<file path="config.mk">
export PLATFORM = asap7
export DESIGN_NAME = mem_access_stage
export DESIGN_NICKNAME = d
export VERILOG_FILES = /design/src/rtl/mem_access_stage.sv
export SDC_FILE = /design/constraint.sdc
export NUM_CORES = 1
export LEC_CHECK = 0
export ABC_AREA = 1
export BUFFER_PORTS_ARGS = -buffer_cell BUFx2_ASAP7_75t_R
export CORE_ASPECT_RATIO = 0.6
export CORE_MARGIN = 3
export CORE_UTILIZATION = 45
export CORNER = TC
export DETAILED_ROUTE_END_ITERATION = 8
export PLACE_DENSITY = 0.82
export SETUP_SLACK_MARGIN = 40.0
export SYNTH_ARGS = -nofsm -noshare
export SYNTH_HDL_FRONTEND = slang
export SYNTH_SLANG_ARGS = --single-unit
</file>
<file path="constraint.sdc">
# times in ps, capacitances in fF
create_clock -name clk -period 580 [get_ports clk]
set_clock_uncertainty 5 [all_clocks]
set_input_delay 29 -clock clk [delete_from_list [all_inputs] [get_ports clk]]
set_output_delay 29 -clock clk [all_outputs]
set_load 5 [all_outputs]
</file>
<file path="src/rtl/mem_access_stage.sv">
// Memory-access stage of the IITB-RISC pipeline: single loads/stores over a req/ready
// handshake and LM/SM sequencing one register per beat, state advancing on the falling edge.
module mem_access_stage #(
  parameter int AW = 16,
  parameter int DW = 16
) (
  input  logic          clk,
  input  logic          resetn,
  input  logic          in_Validity_EX_MEM,
  input  logic [1:0]    in_op,
  input  logic          in_multi_load,
  input  logic [7:0]    in_mask,
  input  logic [DW-1:0] in_ALU_Result,
  input  logic [DW-1:0] in_Store_Data,
  input  logic [2:0]    in_RDest,
  input  logic          in_W_reg,
  input  logic [15:0]   in_pc,
  input  logic          in_stop,
  input  logic          in_BPR,
  output logic [2:0]    out_rf_addr,
  input  logic [DW-1:0] in_rf_data,
  output logic          out_mem_req,
  output logic          out_mem_we,
  output logic [AW-1:0] out_mem_addr,
  output logic [DW-1:0] out_mem_wdata,
  input  logic          in_mem_ready,
  input  logic [DW-1:0] in_mem_rdata,
  output logic [DW-1:0] out_Result,
  output logic [2:0]    out_RDest,
  output logic          out_W_reg,
  output logic [15:0]   out_pc,
  output logic          out_stop,
  output logic          out_BPR,
  output logic          out_Validity_MEM_WB,
  output logic          out_stall_MEM
);

  typedef enum logic [1:0] {IDLE, WAIT, MULTI} state_t;

  state_t        state, state_d;
  logic [7:0]    mask_q, mask_d;
  logic [AW-1:0] addr_q, addr_d;
  logic          multi_load_q, multi_load_d;
  logic [2:0]    idx;
  logic          last_beat;
  logic          mem_op;

  // Scan from the top so the lowest set bit is the one left in idx.
  always_comb begin
    idx = '0;
    for (int unsigned i = 8; i > 0; i--) begin
      if (mask_q[i-1]) idx = 3'(i - 1);
    end
  end

  assign last_beat = (mask_q & (mask_q - 8'd1)) == '0;
  assign mem_op    = (state == WAIT) ||
                     (state == IDLE && in_Validity_EX_MEM && (in_op == 2'b01 || in_op == 2'b10));

  always_ff @(negedge clk or negedge resetn) begin
    if (!resetn) begin
      state        <= IDLE;
      mask_q       <= '0;
      addr_q       <= '0;
      multi_load_q <= 1'b0;
    end else begin
      state        <= state_d;
      mask_q       <= mask_d;
      addr_q       <= addr_d;
      multi_load_q <= multi_load_d;
    end
  end

  always_comb begin
    state_d             = state;
    mask_d              = mask_q;
    addr_d              = addr_q;
    multi_load_d        = multi_load_q;
    out_rf_addr         = '0;
    out_mem_req         = 1'b0;
    out_mem_we          = 1'b0;
    out_mem_addr        = '0;
    out_mem_wdata       = '0;
    out_Result          = '0;
    out_RDest           = '0;
    out_W_reg           = 1'b0;
    out_pc              = '0;
    out_stop            = 1'b0;
    out_BPR             = 1'b0;
    out_Validity_MEM_WB = 1'b0;
    out_stall_MEM       = 1'b0;
    case (state)
      IDLE, WAIT: begin
        if (mem_op) begin
          // WAIT relies on upstream being held, so the request is rebuilt from the inputs.
          out_mem_req   = 1'b1;
          out_mem_we    = (in_op == 2'b10);
          out_mem_addr  = AW'(in_ALU_Result);
          out_mem_wdata = in_Store_Data;
          if (in_mem_ready) begin
            out_Validity_MEM_WB = 1'b1;
            out_Result          = (in_op == 2'b10) ? in_ALU_Result : in_mem_rdata;
            out_RDest           = in_RDest;
            out_W_reg           = (in_op == 2'b01) && in_W_reg;
            out_pc              = in_pc;
            out_stop            = in_stop;
            out_BPR             = in_BPR;
            state_d             = IDLE;
          end else begin
            out_stall_MEM = 1'b1;
            state_d       = WAIT;
          end
        end else if (in_Validity_EX_MEM) begin
          if (in_op == 2'b11 && in_mask != '0) begin
            out_stall_MEM = 1'b1;
            mask_d        = in_mask;
            addr_d        = AW'(in_ALU_Result);
            multi_load_d  = in_multi_load;
            state_d       = MULTI;
          end else begin
            out_Validity_MEM_WB = 1'b1;
            out_Result          = in_ALU_Result;
            out_RDest           = in_RDest;
            out_W_reg           = (in_op == 2'b00) && in_W_reg;
            out_pc              = in_pc;
            out_stop            = in_stop;
            out_BPR             = in_BPR;
          end
        end
      end
      MULTI: begin
        out_mem_req   = 1'b1;
        out_mem_we    = !multi_load_q;
        out_mem_addr  = addr_q;
        out_rf_addr   = idx;
        out_mem_wdata = in_rf_data;
        out_Result    = in_mem_rdata;
        out_RDest     = idx;
        out_stall_MEM = 1'b1;
        if (in_mem_ready) begin
          mask_d              = mask_q & ~(8'd1 << idx);
          addr_d              = addr_q + AW'(1);
          out_Validity_MEM_WB = multi_load_q || last_beat;
          out_W_reg           = multi_load_q;
          out_stop            = last_beat && in_stop;
          if (multi_load_q || last_beat) begin
            out_pc  = in_pc;
            out_BPR = in_BPR;
          end
          if (last_beat) begin
            out_stall_MEM = 1'b0;
            state_d       = IDLE;
          end
        end
      end
      default: state_d = IDLE;
    endcase
    if (!resetn) begin
      out_rf_addr         = '0;
      out_mem_req         = 1'b0;
      out_mem_we          = 1'b0;
      out_mem_addr        = '0;
      out_mem_wdata       = '0;
      out_Result          = '0;
      out_RDest           = '0;
      out_W_reg           = 1'b0;
      out_pc              = '0;
      out_stop            = 1'b0;
      out_BPR             = 1'b0;
      out_Validity_MEM_WB = 1'b0;
      out_stall_MEM       = 1'b0;
    end
  end

endmodule

</file>
Word level (Yosys, flattened, before mapping)
Cells that the tools add are included.
- RAM bits: 0
- input bits: 101
- output and inout bits: 77
- memories: 0
- word-level logic and storage cells: 139
- bits in read-only memories: 0
- register bits: 27
- bits in latches: 0
- muxes and demuxes: 97
- reduce and logical (&&, ||, !) cells: 19
- order comparisons: 0
- bitwise operators: 4
- $mul: 0
- eq/ne operators: 12
- div/mod/pow operators: 0
- add/sub/neg operators: 2
- shift operators: 1
- operators with widths (kind ; count):
    16-bit 2-to-1 mux ; 21
    16-bit case mux with 2 select lines ; 5
    3-bit 2-to-1 mux ; 15
    1-bit 2-to-1 mux ; 37
    8-bit 2-to-1 mux ; 4
    16-bit by 1-bit adder with 16-bit output, second input constant ; 1
    8-bit AND ; 2
    8-bit case mux with 2 select lines ; 1
    1-bit case mux with 2 select lines ; 7
    2-bit 2-to-1 mux ; 5
    2-bit inequality test, second input constant ; 5
    8-bit zero test ; 1
    8-bit NOT ; 1
    4-bit AND reduction ; 2
    8-bit nonzero test ; 1
    1-bit by 3-bit left shift with 8-bit output, first input constant ; 1
    8-bit by 1-bit subtractor with 8-bit output, second input constant ; 1
    2-bit equality test, second input constant ; 3
    1-bit logical AND ; 6
    3-bit inequality test, second input constant ; 2
    3-bit case mux with 2 select lines ; 1
    5-bit AND reduction ; 1
    2-bit by 1-bit equality test with 1-bit output, second input constant ; 2
    2-bit zero test ; 2
    6 further kinds ; 8

Logic depth before layout (Yosys ltp)
Gate-level depths: netlist of the first run.
- depth after elaboration: 13
- depth in mapped cells: 10
- mapped depth without buffers: 9

==> impl_metrics.env, run 1 <==
export IMPL_end_kind="primary output"
export IMPL_required_ps=546
export IMPL_syn_avg_cell_area_um2=0.1065
export IMPL_ys_seq_area_share_pct=20.07
export IMPL_dr_pass1_iters=4
export IMPL_io_buffers=177
export IMPL_violations="setup timing"
export IMPL_min_to="addr_q[6]"
export IMPL_pwr_density_cell_nw_per_um2=5686
export IMPL_rrSetupSlack_ps=230
export IMPL_path_cells="NAND2x1, NOR2x1, OAI21x1, NOR2x1, NAND3x1, NAND2x1, OAI21x1, BUFx3, NOR2x1, BUFx3"
export IMPL_seq_area_um2=10.24
export IMPL_setup_violations=77
export IMPL_synthAdderAreaFrac_pct=0
export IMPL_hold_path_class="reg -> reg"
export IMPL_syn_inst=479
export IMPL_final_common_cell="BUFx2"
export IMPL_drv_cap=0
export IMPL_cp_top_family="simple AND/OR/NAND/NOR gates"
export IMPL_multi_input_area_um2=38.05
export IMPL_place_ws_ps=-29.27
export IMPL_synth_distinct_cells=28
export IMPL_die_width_um=19.74
export IMPL_rsz0062_at_grt="yes"
export IMPL_layout_common_cells="101 x BUFx2, 86 x BUFx3, 81 x INVx1"
export IMPL_htreeDepth=1
export IMPL_grt_pass1_wl_um=3198
export IMPL_worstSetupStartpointType="flop"
export IMPL_fill_cells=434
export IMPL_drv_slew=0
export IMPL_io_pins=178
export IMPL_cts_inserted_buffers=3
export IMPL_synth_area_um2=51.00
export IMPL_drt_total_wl_um=2232
export IMPL_worstPathMaxFanout=5
export IMPL_synthArstFlopShare_pct=100.0
export IMPL_drc=0
export IMPL_pwr_share_clk_pct=11.4
export IMPL_worstHoldPathCells=2
export IMPL_vdd_drop_max_mv=2.001
export IMPL_path_buf_inv=2
export IMPL_dieArea_um2=281.3
export IMPL_cts_sinks=27
export IMPL_synth_xor_area_share_pct=1.887
export IMPL_crit_type="reg -> out"
export IMPL_rows=29
export IMPL_synthSimpleGateAreaFrac_pct=36.39
export IMPL_viasPerCell=7.111
export IMPL_r2r_end="addr_q[9]"
export IMPL_yosys_most_used_dff="DFFASRHQNx1"
export IMPL_max_slew_margin_pct=28.42
export IMPL_synth_top_cell_by_area="DFFASRHQNx1"
export IMPL_ys_warn_count=1
export IMPL_synth_compound_area_share_pct=31.48
export IMPL_status="complete, but fails checks"
export IMPL_chipHeight_um=14.25
export IMPL_rr_worst_depth=10
export IMPL_core_um2=107.4
export IMPL_drive_above_1_share_pct=50.71
export IMPL_r2r_start="state[1]"
export IMPL_gp_congestion=0.5911
export IMPL_holdBufCountCts=0
export IMPL_initial_core_util_pct=47.49
export IMPL_max_slew_worst_pin_slew_ps=229.1
export IMPL_pwr_share_seq_pct=22.9
export IMPL_overflow=0
export IMPL_slowest_stage="DFFASRHQNx1"
export IMPL_track_usage_pct=9.143
export IMPL_grt_pass1_vias=5685
export IMPL_synth_top_area_share_pct=20.07
export IMPL_antenna_left=0
export IMPL_fin_ws_ps=-110.5
export IMPL_avgRoutedWirePerCell_um=2.686
export IMPL_p_int_uw=252.1
export IMPL_cts_path_max_buffers=2
export IMPL_leakagePower_nw=89.46
export IMPL_cts_root_buf="BUFx4"
export IMPL_hold_viol=0
export IMPL_synth_seq_cells=27
export IMPL_num_vias=5909
export IMPL_swShare_pct=46.39
export IMPL_path_clk_slew_ps=14
export IMPL_synth_comb_area_leader="simple AND/OR/NAND/NOR gates"
export IMPL_grt_max_degree=50
export IMPL_path_common_cell="NOR2x1"
export IMPL_power_switching_uw=218.2
export IMPL_cpPeakStageDelay_ps=63
export IMPL_worstHoldStart="addr_q[6]"
export IMPL_dp_hpwl_um=1624
export IMPL_fin_hold_ws_ps=72.73
export IMPL_power_share_combinational_pct=65.7
export IMPL_cp_arrival_ps=656
export IMPL_cts_tree="built"
export IMPL_dr_first_iter_drc_count=116
export IMPL_clock_latency_ps=77
export IMPL_area_growth_syn_to_layout_pct=62.24
export IMPL_diodes=0
export IMPL_synth_area_leaders="DFFASRHQNx1 20%, AND2x2 11%, AOI21x1 8.7%, AO21x1 8.4%, NOR2x1 8.2%"
export IMPL_layout_nets=875
-- worst reg2reg max path: stages, from the launching register on --
cell         delay [ps]
DFFASRHQNx1          72
BUFx3                28
BUFx6f               17
NOR2x2               18
BUFx6f               26
BUFx6f               19
INVx3                 8
BUFx3                47
NOR2x1               41
OR3x1                38
NAND2x1              12
-- flip-flops by register name (all words and copies together), names as in the netlist --
register	count
addr_q	16
mask_q	8
multi_load_q	1
state	2
-- through the flow --
stage	power (mW)	cell area (µm²)	setup TNS [ps]	std cells	util [%]
finish	0.4705	82.74	-6562	831	77.04
global route	0.4878	82.74	-7269	831	77.04
CTS	0.4553	80.69	-5696	823	75.13
detailed placement	0.3746	69.62	-607.2	755	64.82
global placement	0.3692	69.62	-383.4	755	64.82
floorplan	0.3076	53.64	-439.9	505	-
-- kinds of logic (layout without fill, tap and decap cells) --
logic type / count (synthesis) / in the layout
AOI/OAI and AO/OA: 149 / 149
xor gates and xnor gates: 6 / 6
DFF: 27 / 27
other: 1 / 27
and+or+nand+nor: 204 / 205
buffers and inverters: 92 / 359
-- cells in the mapped netlist (6+ instances only) --
library cell and count:
NAND2x1 46, OA21x2 8, AO32x1 23, INVx1 61, AND3x1 24, OAI21x1 24, BUFx3 8, NOR2x1 48
AND2x2 67, BUFx2 20, NAND3x1 6, AO21x1 49, DFFASRHQNx1 27, AOI21x1 38
-- timing repair --
| item | in CTS | in global routing |
|---|---|---|
| endpoints found under the setup margin | 77 | 77 |
| endpoints found under the hold margin | 0 | 0 |
| setup buffers | 30 | 7 |
| gates resized for setup | 218 | 29 |
| pin swaps | 24 | 22 |
| cloned | 8 | 1 |
-- worst max path at each step --
| stage | from | end | slack (ps) | depth (start not counted) |
|---|---|---|---|---|
| after floorplan | mask_q[0] | out_pc[10] | -33 | 8 |
| final | mask_q[3] | out_pc[13] | -110 | 10 |
| after CTS | mask_q[3] | out_pc[10] | -104 | 10 |
| after global placement | mask_q[2] | out_pc[11] | -19 | 9 |
| after global routing | mask_q[1] | out_pc[10] | -123 | 10 |
| after detailed placement | mask_q[2] | out_pc[7] | -29 | 9 |
-- cell type report --
class                           instances  share of cell area, %
Sequential cell                        27                  12.37
Inverter                               61                  3.454
Multi-Input combinational cell        360                  45.99
Clock inverter                         28                  1.551
Timing Repair Buffer                  267                  32.79
Clock buffer                            3                 0.3700
Tie cell                               27                  1.427
Tap cell                               58                  2.044
-- power by group through the flow --
stage | Combinational [mW] | Sequential, mW | Clock, mW
2_1_floorplan | 0.192 | 0.104 | 0.0110
3_3_place_gp | 0.251 | 0.107 | 0.0110
3_5_place_dp | 0.256 | 0.108 | 0.0110
4_1_cts | 0.295 | 0.107 | 0.0538
5_1_grt | 0.320 | 0.109 | 0.0583
6_report | 0.309 | 0.108 | 0.0537
-- routing by layer --
layer / GRT usage (%) / vias to the layer above / routed length (µm)
M1: - / 2153 / -
M2: 15.94 / 3008 / 601
M3: 16.85 / 616 / 957
M4: 8.799 / 126 / 527
M5: 3.606 / 6 / 145
M6: 0 / 0 / 0
M7: 0 / - / 0
Power figures use the tool's default switching activity.
==> inputs of run 2 (changes only) <==
Settings changed: ABC_AREA 1 to not set, PLACE_DENSITY 0.82 to 0.86.
Clock period 580 ps to 740 ps, I/O delays scaled along.
==> run 2 against run 1 <==
  * The run still ends with setup timing unresolved
  * Utilization fell by 1.5 points
  * Sequential power fell by 12%
  * Die area fell by 12%
  * Via count shrank 13%
  * Hold slack got worse by 9.8 ps
  * Area after synthesis down 19%
  * Synthesized cell count is 27% lower
  * Sequential cell count stayed put
  * Critical path type unchanged
==> impl_metrics.env, run 2 <==
export IMPL_synth_top_area_share_pct=24.75
export IMPL_end_kind="primary output"
export IMPL_place_ws_ps=6.818
export IMPL_final_common_cell="BUFx2"
export IMPL_io_pins=178
export IMPL_diodes=0
export IMPL_dr_pass1_iters=4
export IMPL_placed_cells=586
export IMPL_dieArea_um2=246.7
export IMPL_yosys_most_used_dff="DFFASRHQNx1"
export IMPL_hold_path_class="reg -> reg"
export IMPL_utilization_pct=75.56
export IMPL_syn_avg_cell_area_um2=0.1175
export IMPL_design_area_um2=65.30
export IMPL_io_buffers=177
export IMPL_synth_compound_area_share_pct=42.35
export IMPL_overflow=0
export IMPL_r2r_start="state[1]"
export IMPL_largestRegisters="addr_q (16), mask_q (8), state (2)"
export IMPL_crit_type="reg -> out"
export IMPL_r2r_end="addr_q[2]"
export IMPL_dr_first_iter_drc_count=193
export IMPL_cts_root_buf="BUFx4"
export IMPL_synthAdderAreaFrac_pct=0
export IMPL_die_width_um=18.38
export IMPL_chipHeight_um=13.43
export IMPL_max_slew_worst_pin_slew_ps=239.0
export IMPL_power_uw=458.3
export IMPL_synth_xor_area_share_pct=0.3879
export IMPL_seq_area_um2=10.24
export IMPL_clock_latency_ps=75
export IMPL_synth_area_um2=41.35
export IMPL_htreeDepth=1
export IMPL_multi_input_area_um2=27.76
export IMPL_num_vias=5157
export IMPL_layout_nets=696
export IMPL_ys_warn_count=1
export IMPL_worstHoldPathCells=1
export IMPL_drt_total_wl_um=1894
export IMPL_antenna_left=0
export IMPL_cts_sinks=27
export IMPL_drc=0
export IMPL_drive_above_1_share_pct=53.37
export IMPL_area_growth_syn_to_layout_pct=57.93
export IMPL_grt_pass1_wl_um=2592
export IMPL_fill_cells=393
export IMPL_worstSetupStartpointType="flop"
export IMPL_synth_top_cell_by_area="DFFASRHQNx1"
export IMPL_initial_core_util_pct=47.84
export IMPL_violations="setup timing"
export IMPL_avgRoutedWirePerCell_um=2.932
export IMPL_drv_slew=0
export IMPL_cts_inserted_buffers=3
export IMPL_place_area_um2=55.33
export IMPL_min_to="addr_q[5]"
export IMPL_hold_viol=0
export IMPL_fin_ws_ps=-29.01
export IMPL_pwr_density_cell_nw_per_um2=7018
export IMPL_track_usage_pct=8.284
export IMPL_worstPathMaxFanout=5
export IMPL_max_flop_register="addr_q"
export IMPL_cts_path_max_buffers=2
export IMPL_synth_area_leaders="DFFASRHQNx1 25%, AO32x1 17%, AND2x2 9.7%, AO21x1 7.6%, BUFx2 4.9%"
export IMPL_ys_seq_area_share_pct=24.75
export IMPL_synth_seq_cells=27
export IMPL_drv_cap=0
export IMPL_max_slew_margin_pct=25.32
export IMPL_cts_tree="built"
export IMPL_layout_common_cells="101 x BUFx2, 58 x AO32x1, 57 x BUFx6f"
export IMPL_rsz0062_at_grt="yes"
export IMPL_synthSimpleGateAreaFrac_pct=22.57
export IMPL_post_layout_nonfiller_instances=646
export IMPL_rr_worst_depth=9
export IMPL_yosys_top_cells_count="59 x AO32x1, 46 x AND2x2, 36 x AO21x1, 31 x INVx1, 28 x BUFx2"
export IMPL_dp_hpwl_um=1379
export IMPL_core_um2=86.43
export IMPL_gp_congestion=0.5847
export IMPL_setup_violations=62
export IMPL_status="complete, but fails checks"
export IMPL_required_ps=698
export IMPL_rrSetupSlack_ps=411
export IMPL_post_synth_top_count_cell="AO32x1"
export IMPL_synth_comb_area_leader="compound AO/OA/AOI/OAI gates"
export IMPL_worstHoldStart="addr_q[5]"
export IMPL_synth_distinct_cells=33
export IMPL_rows=26
export IMPL_grt_pass1_vias=4503
export IMPL_largest_reg_flops=16
export IMPL_vdd_drop_max_mv=2.030
export IMPL_grt_max_degree=60
export IMPL_syn_inst=352
export IMPL_path_clk_slew_ps=14
export IMPL_leakagePower_nw=68.09
export IMPL_cp_arrival_ps=727
export IMPL_viasPerCell=7.983
export IMPL_synthArstFlopShare_pct=100.0
-- run 2: cell types whose count changed after synthesis, sizes merged, moves of 6 or more --
cell   change
AOI21     -31
NOR2      -46
OA21       +8
AO32      +36
OR4        +6
INV       -31
AND2      -20
NAND2     -40
AO21      -13
OAI21      -8
OR3        +8
-- run 2: repair_timing --
action / in CTS / in global routing
endpoints found under the hold margin: 0 / 0
resized for setup: 183 / 34
endpoints found under the setup margin: 77 / 77
hold buffers: 0 / 0
setup buffers: 10 / 10
gates cloned: 6 / 4
pin swaps: 30 / 29
-- run 2: area by class of cell --
class	instances	area share (%)
tap	52	2.322
clock inverter	28	1.875
clock buffer	3	0.4689
inverter	30	2.099
timing repair buffer	215	33.24
tie	27	1.808
multi-input combinational	264	42.51
sequential	27	15.67
-- run 2: power by group --
group          switching, mW  total [mW]  leakage (nW)  internal (mW)
clock                 0.0267      0.0406          1.07         0.0139
combinational          0.159       0.322          62.3          0.164
sequential            0.0242      0.0953          4.72         0.0711
-- run 2: metrics by stage --
step | hold WS (ps) | setup TNS (ps)
2_1_floorplan | 58.43 | 0
3_3_place_gp | 61.92 | 0
3_5_place_dp | 62.11 | 0
4_1_cts | 61.72 | -820.4
5_1_grt | 63.90 | -1492
6_report | 62.92 | -1038
-- run 2: kinds of logic after synthesis --
logic type | after synthesis
AO/OA/AOI/OAI | 157
XOR/XNOR | 1
buffers and inverters | 65
flip-flops | 27
other | 1
AND/OR/NAND/NOR | 101
-- run 2: worst max-delay path, stage by stage (launching register included) --
cell and delay [ps]:
DFFASRHQNx1 70, OA211x2 47, OA22x2 29, OA211x2 44
OR3x2 46, AND3x2 25, BUFx6f 20
-- run 2: worst max path at each step --
stage              start                   to  slack (ps)
2_1_floorplan  mask_q[1]           out_pc[10]          46
3_3_place_gp    state[1]        out_Result[5]          21
3_5_place_dp    state[1]        out_Result[7]           7
4_1_cts        mask_q[2]  out_Validity_MEM_WB         -26
5_1_grt         state[0]        out_Result[5]         -34
6_report       mask_q[1]           out_pc[10]         -29
-- run 2: metal layers --
metal	routed length (µm)	part of all wire (%)	global-route usage, %
M5	155	8.2	4.489
M6	0	0	0
M3	722	38	12.63
M2	511	27	15.16
M7	0	0	0
M4	504	27	9.314
==> inputs of run 3 (changes only) <==
Settings changed: ABC_AREA set to 1, PLACE_DENSITY 0.86 to 0.82.
==> run 3 against run 2 <==
  * The run still ends with setup timing unresolved
  * Largest cell class unchanged
  * First-iteration DRC count shrank 46%
  * Clock power is 5.2% higher
  * Routed wire length increased by 23%
  * Final area rose by 21%
  * Via count increased by 15%
  * Combinational power shrank 28%
==> impl_metrics.env, run 3 (synthesized netlist as in run 1, its figures left out) <==
export IMPL_layout_common_cells="110 x BUFx2, 79 x INVx1, 68 x BUFx3"
export IMPL_antenna_left=0
export IMPL_worstSetupStartpointType="flop"
export IMPL_hold_path_class="reg -> reg"
export IMPL_area_growth_syn_to_layout_pct=54.40
export IMPL_pwr_share_clk_pct=11.9
export IMPL_end_kind="primary output"
export IMPL_fill_cells=491
export IMPL_die_width_um=19.74
export IMPL_place_ws_ps=17.27
export IMPL_place_area_um2=65.44
export IMPL_grt_pass1_vias=5434
export IMPL_layout_nets=852
export IMPL_dr_pass1_iters=4
export IMPL_overflow=0
export IMPL_cts_tree="built"
export IMPL_path_cells="NAND2x1, NOR2x2, AO21x2, NAND3x1, NAND2x1, OAI21x1, BUFx6f, NOR2x1, BUFx3"
export IMPL_fin_ws_ps=-38.77
export IMPL_power_share_combinational_pct=64.1
export IMPL_cp_arrival_ps=737
export IMPL_fin_hold_ws_ps=74.02
export IMPL_setup_violations=68
export IMPL_drv_cap=0
export IMPL_viasPerCell=7.360
export IMPL_rows=29
export IMPL_cts_inserted_buffers=3
export IMPL_utilization_pct=73.32
export IMPL_vdd_drop_max_mv=1.592
export IMPL_setup_tns_ps=-1223
export IMPL_largestRegisters="addr_q (16), mask_q (8), state (2)"
export IMPL_clock_latency_ps=80
export IMPL_status="complete, but fails checks"
export IMPL_path_common_cell="NAND2x1"
export IMPL_placed_cells=722
export IMPL_diodes=0
export IMPL_avgRoutedWirePerCell_um=2.891
export IMPL_rr_worst_depth=11
export IMPL_post_layout_nonfiller_instances=808
export IMPL_worstPathMaxFanout=8
export IMPL_grt_max_degree=55
export IMPL_top_layer_used="M5"
export IMPL_num_vias=5947
export IMPL_drive_above_1_share_pct=47.60
export IMPL_io_buffers=177
export IMPL_initial_core_util_pct=47.49
export IMPL_cts_root_buf="BUFx4"
export IMPL_gp_congestion=0.5829
export IMPL_track_usage_pct=8.911
export IMPL_drt_total_wl_um=2336
export IMPL_htreeDepth=1
export IMPL_drv_slew=0
export IMPL_path_clk_slew_ps=13
export IMPL_dieArea_um2=281.3
export IMPL_dr_first_iter_drc_count=105
export IMPL_required_ps=698
export IMPL_cpPeakStageDelay_ps=69
export IMPL_max_slew_worst_pin_slew_ps=268.6
export IMPL_cts_path_max_buffers=2
export IMPL_drt_m2_wl_um=677
export IMPL_dp_hpwl_um=1566
export IMPL_largest_reg_flops=16
export IMPL_cts_sinks=27
export IMPL_violations="setup timing"
export IMPL_grt_pass1_wl_um=3115
export IMPL_max_slew_margin_pct=16.05
export IMPL_pwr_density_cell_nw_per_um2=4572
export IMPL_slowest_stage="DFFASRHQNx1"
export IMPL_m4WireLength_um=425
export IMPL_io_pins=178
export IMPL_design_area_um2=78.75
export IMPL_final_common_cell="BUFx2"
export IMPL_pwr_share_seq_pct=24.0
export IMPL_swShare_pct=47.80
export IMPL_power_switching_uw=172.1
export IMPL_hold_viol=0
export IMPL_p_int_uw=187.9
export IMPL_wl_m3_um=1044
export IMPL_max_flop_register="addr_q"
export IMPL_worstHoldPathCells=2
export IMPL_drc=0
export IMPL_power_uw=360.1
export IMPL_leakagePower_nw=81.53
export IMPL_rsz0062_at_grt="yes"
export IMPL_chipHeight_um=14.25
export IMPL_crit_type="reg -> out"
export IMPL_core_um2=107.4
-- run 3: changes by cell type in the layout (fill, tap and decap cells not counted), sizes merged, moves of 6 or more --
cell / change
AND2: +21
AO21: +13
AO32: -36
AOI21: +31
BUF: +27
INV: +33
NAND2: +40
NOR2: +46
OA21: -10
OAI21: +8
OR3: -11
OR4: -6
-- run 3: repair_timing --
| action | in CTS | in global routing |
|---|---|---|
| cloned | 9 | 5 |
| setup buffers | 26 | 16 |
| endpoints found under the setup margin | 76 | 76 |
| hold buffers | 0 | 0 |
| resized for setup | 189 | 35 |
| pin swaps | 55 | 47 |
-- run 3: power groups by stage --
stage | registers (mW) | clock network, mW | logic (mW)
6_report | 0.0865 | 0.0427 | 0.231
5_1_grt | 0.0872 | 0.0466 | 0.238
4_1_cts | 0.0849 | 0.0409 | 0.209
3_5_place_dp | 0.0864 | 0.00860 | 0.179
3_3_place_gp | 0.0854 | 0.00860 | 0.175
2_1_floorplan | 0.0818 | 0.00860 | 0.147
-- run 3: final timing paths --
check / end / slack (ps) / start
max: out_pc[6] / -39 / mask_q[3]
max reg2reg: mask_q[2] / 360 / state[0]
min in group asynchronous: multi_load_q / 354 / resetn
max in group asynchronous: mask_q[6] / 270 / resetn
min: mask_q[3] / 74 / mask_q[3]
min reg2reg: mask_q[3] / 74 / mask_q[3]
-- run 3: worst max-delay path: cells and delay by family (launching register included) --
family,cells,cell delay [ps]
AND/OR/NAND/NOR,5,108
flip-flops,1,69
buffers and inverters,2,54
AO/OA/AOI/OAI,2,56
-- run 3: area by class of cell --
cell class / count / area [µm²] / area share, %
Multi-Input combinational cell: 360 / 36.95 / 46.92
Sequential cell: 27 / 10.24 / 13.00
Timing Repair inverter: 2 / 0.1895 / 0.2407
Tap cell: 58 / 1.691 / 2.148
Clock inverter: 28 / 1.254 / 1.592
Timing Repair Buffer: 242 / 24.04 / 30.53
Clock buffer: 3 / 0.3062 / 0.3888
Inverter: 61 / 2.901 / 3.685
Tie cell: 27 / 1.181 / 1.500
-- run 3: metal layers --
metal,up-vias,GRT usage (%)
M7,-,0
M6,0,0
M5,0,4.512
M4,166,5.089
M3,662,16.66
M2,3012,17.50
M1,2107,-
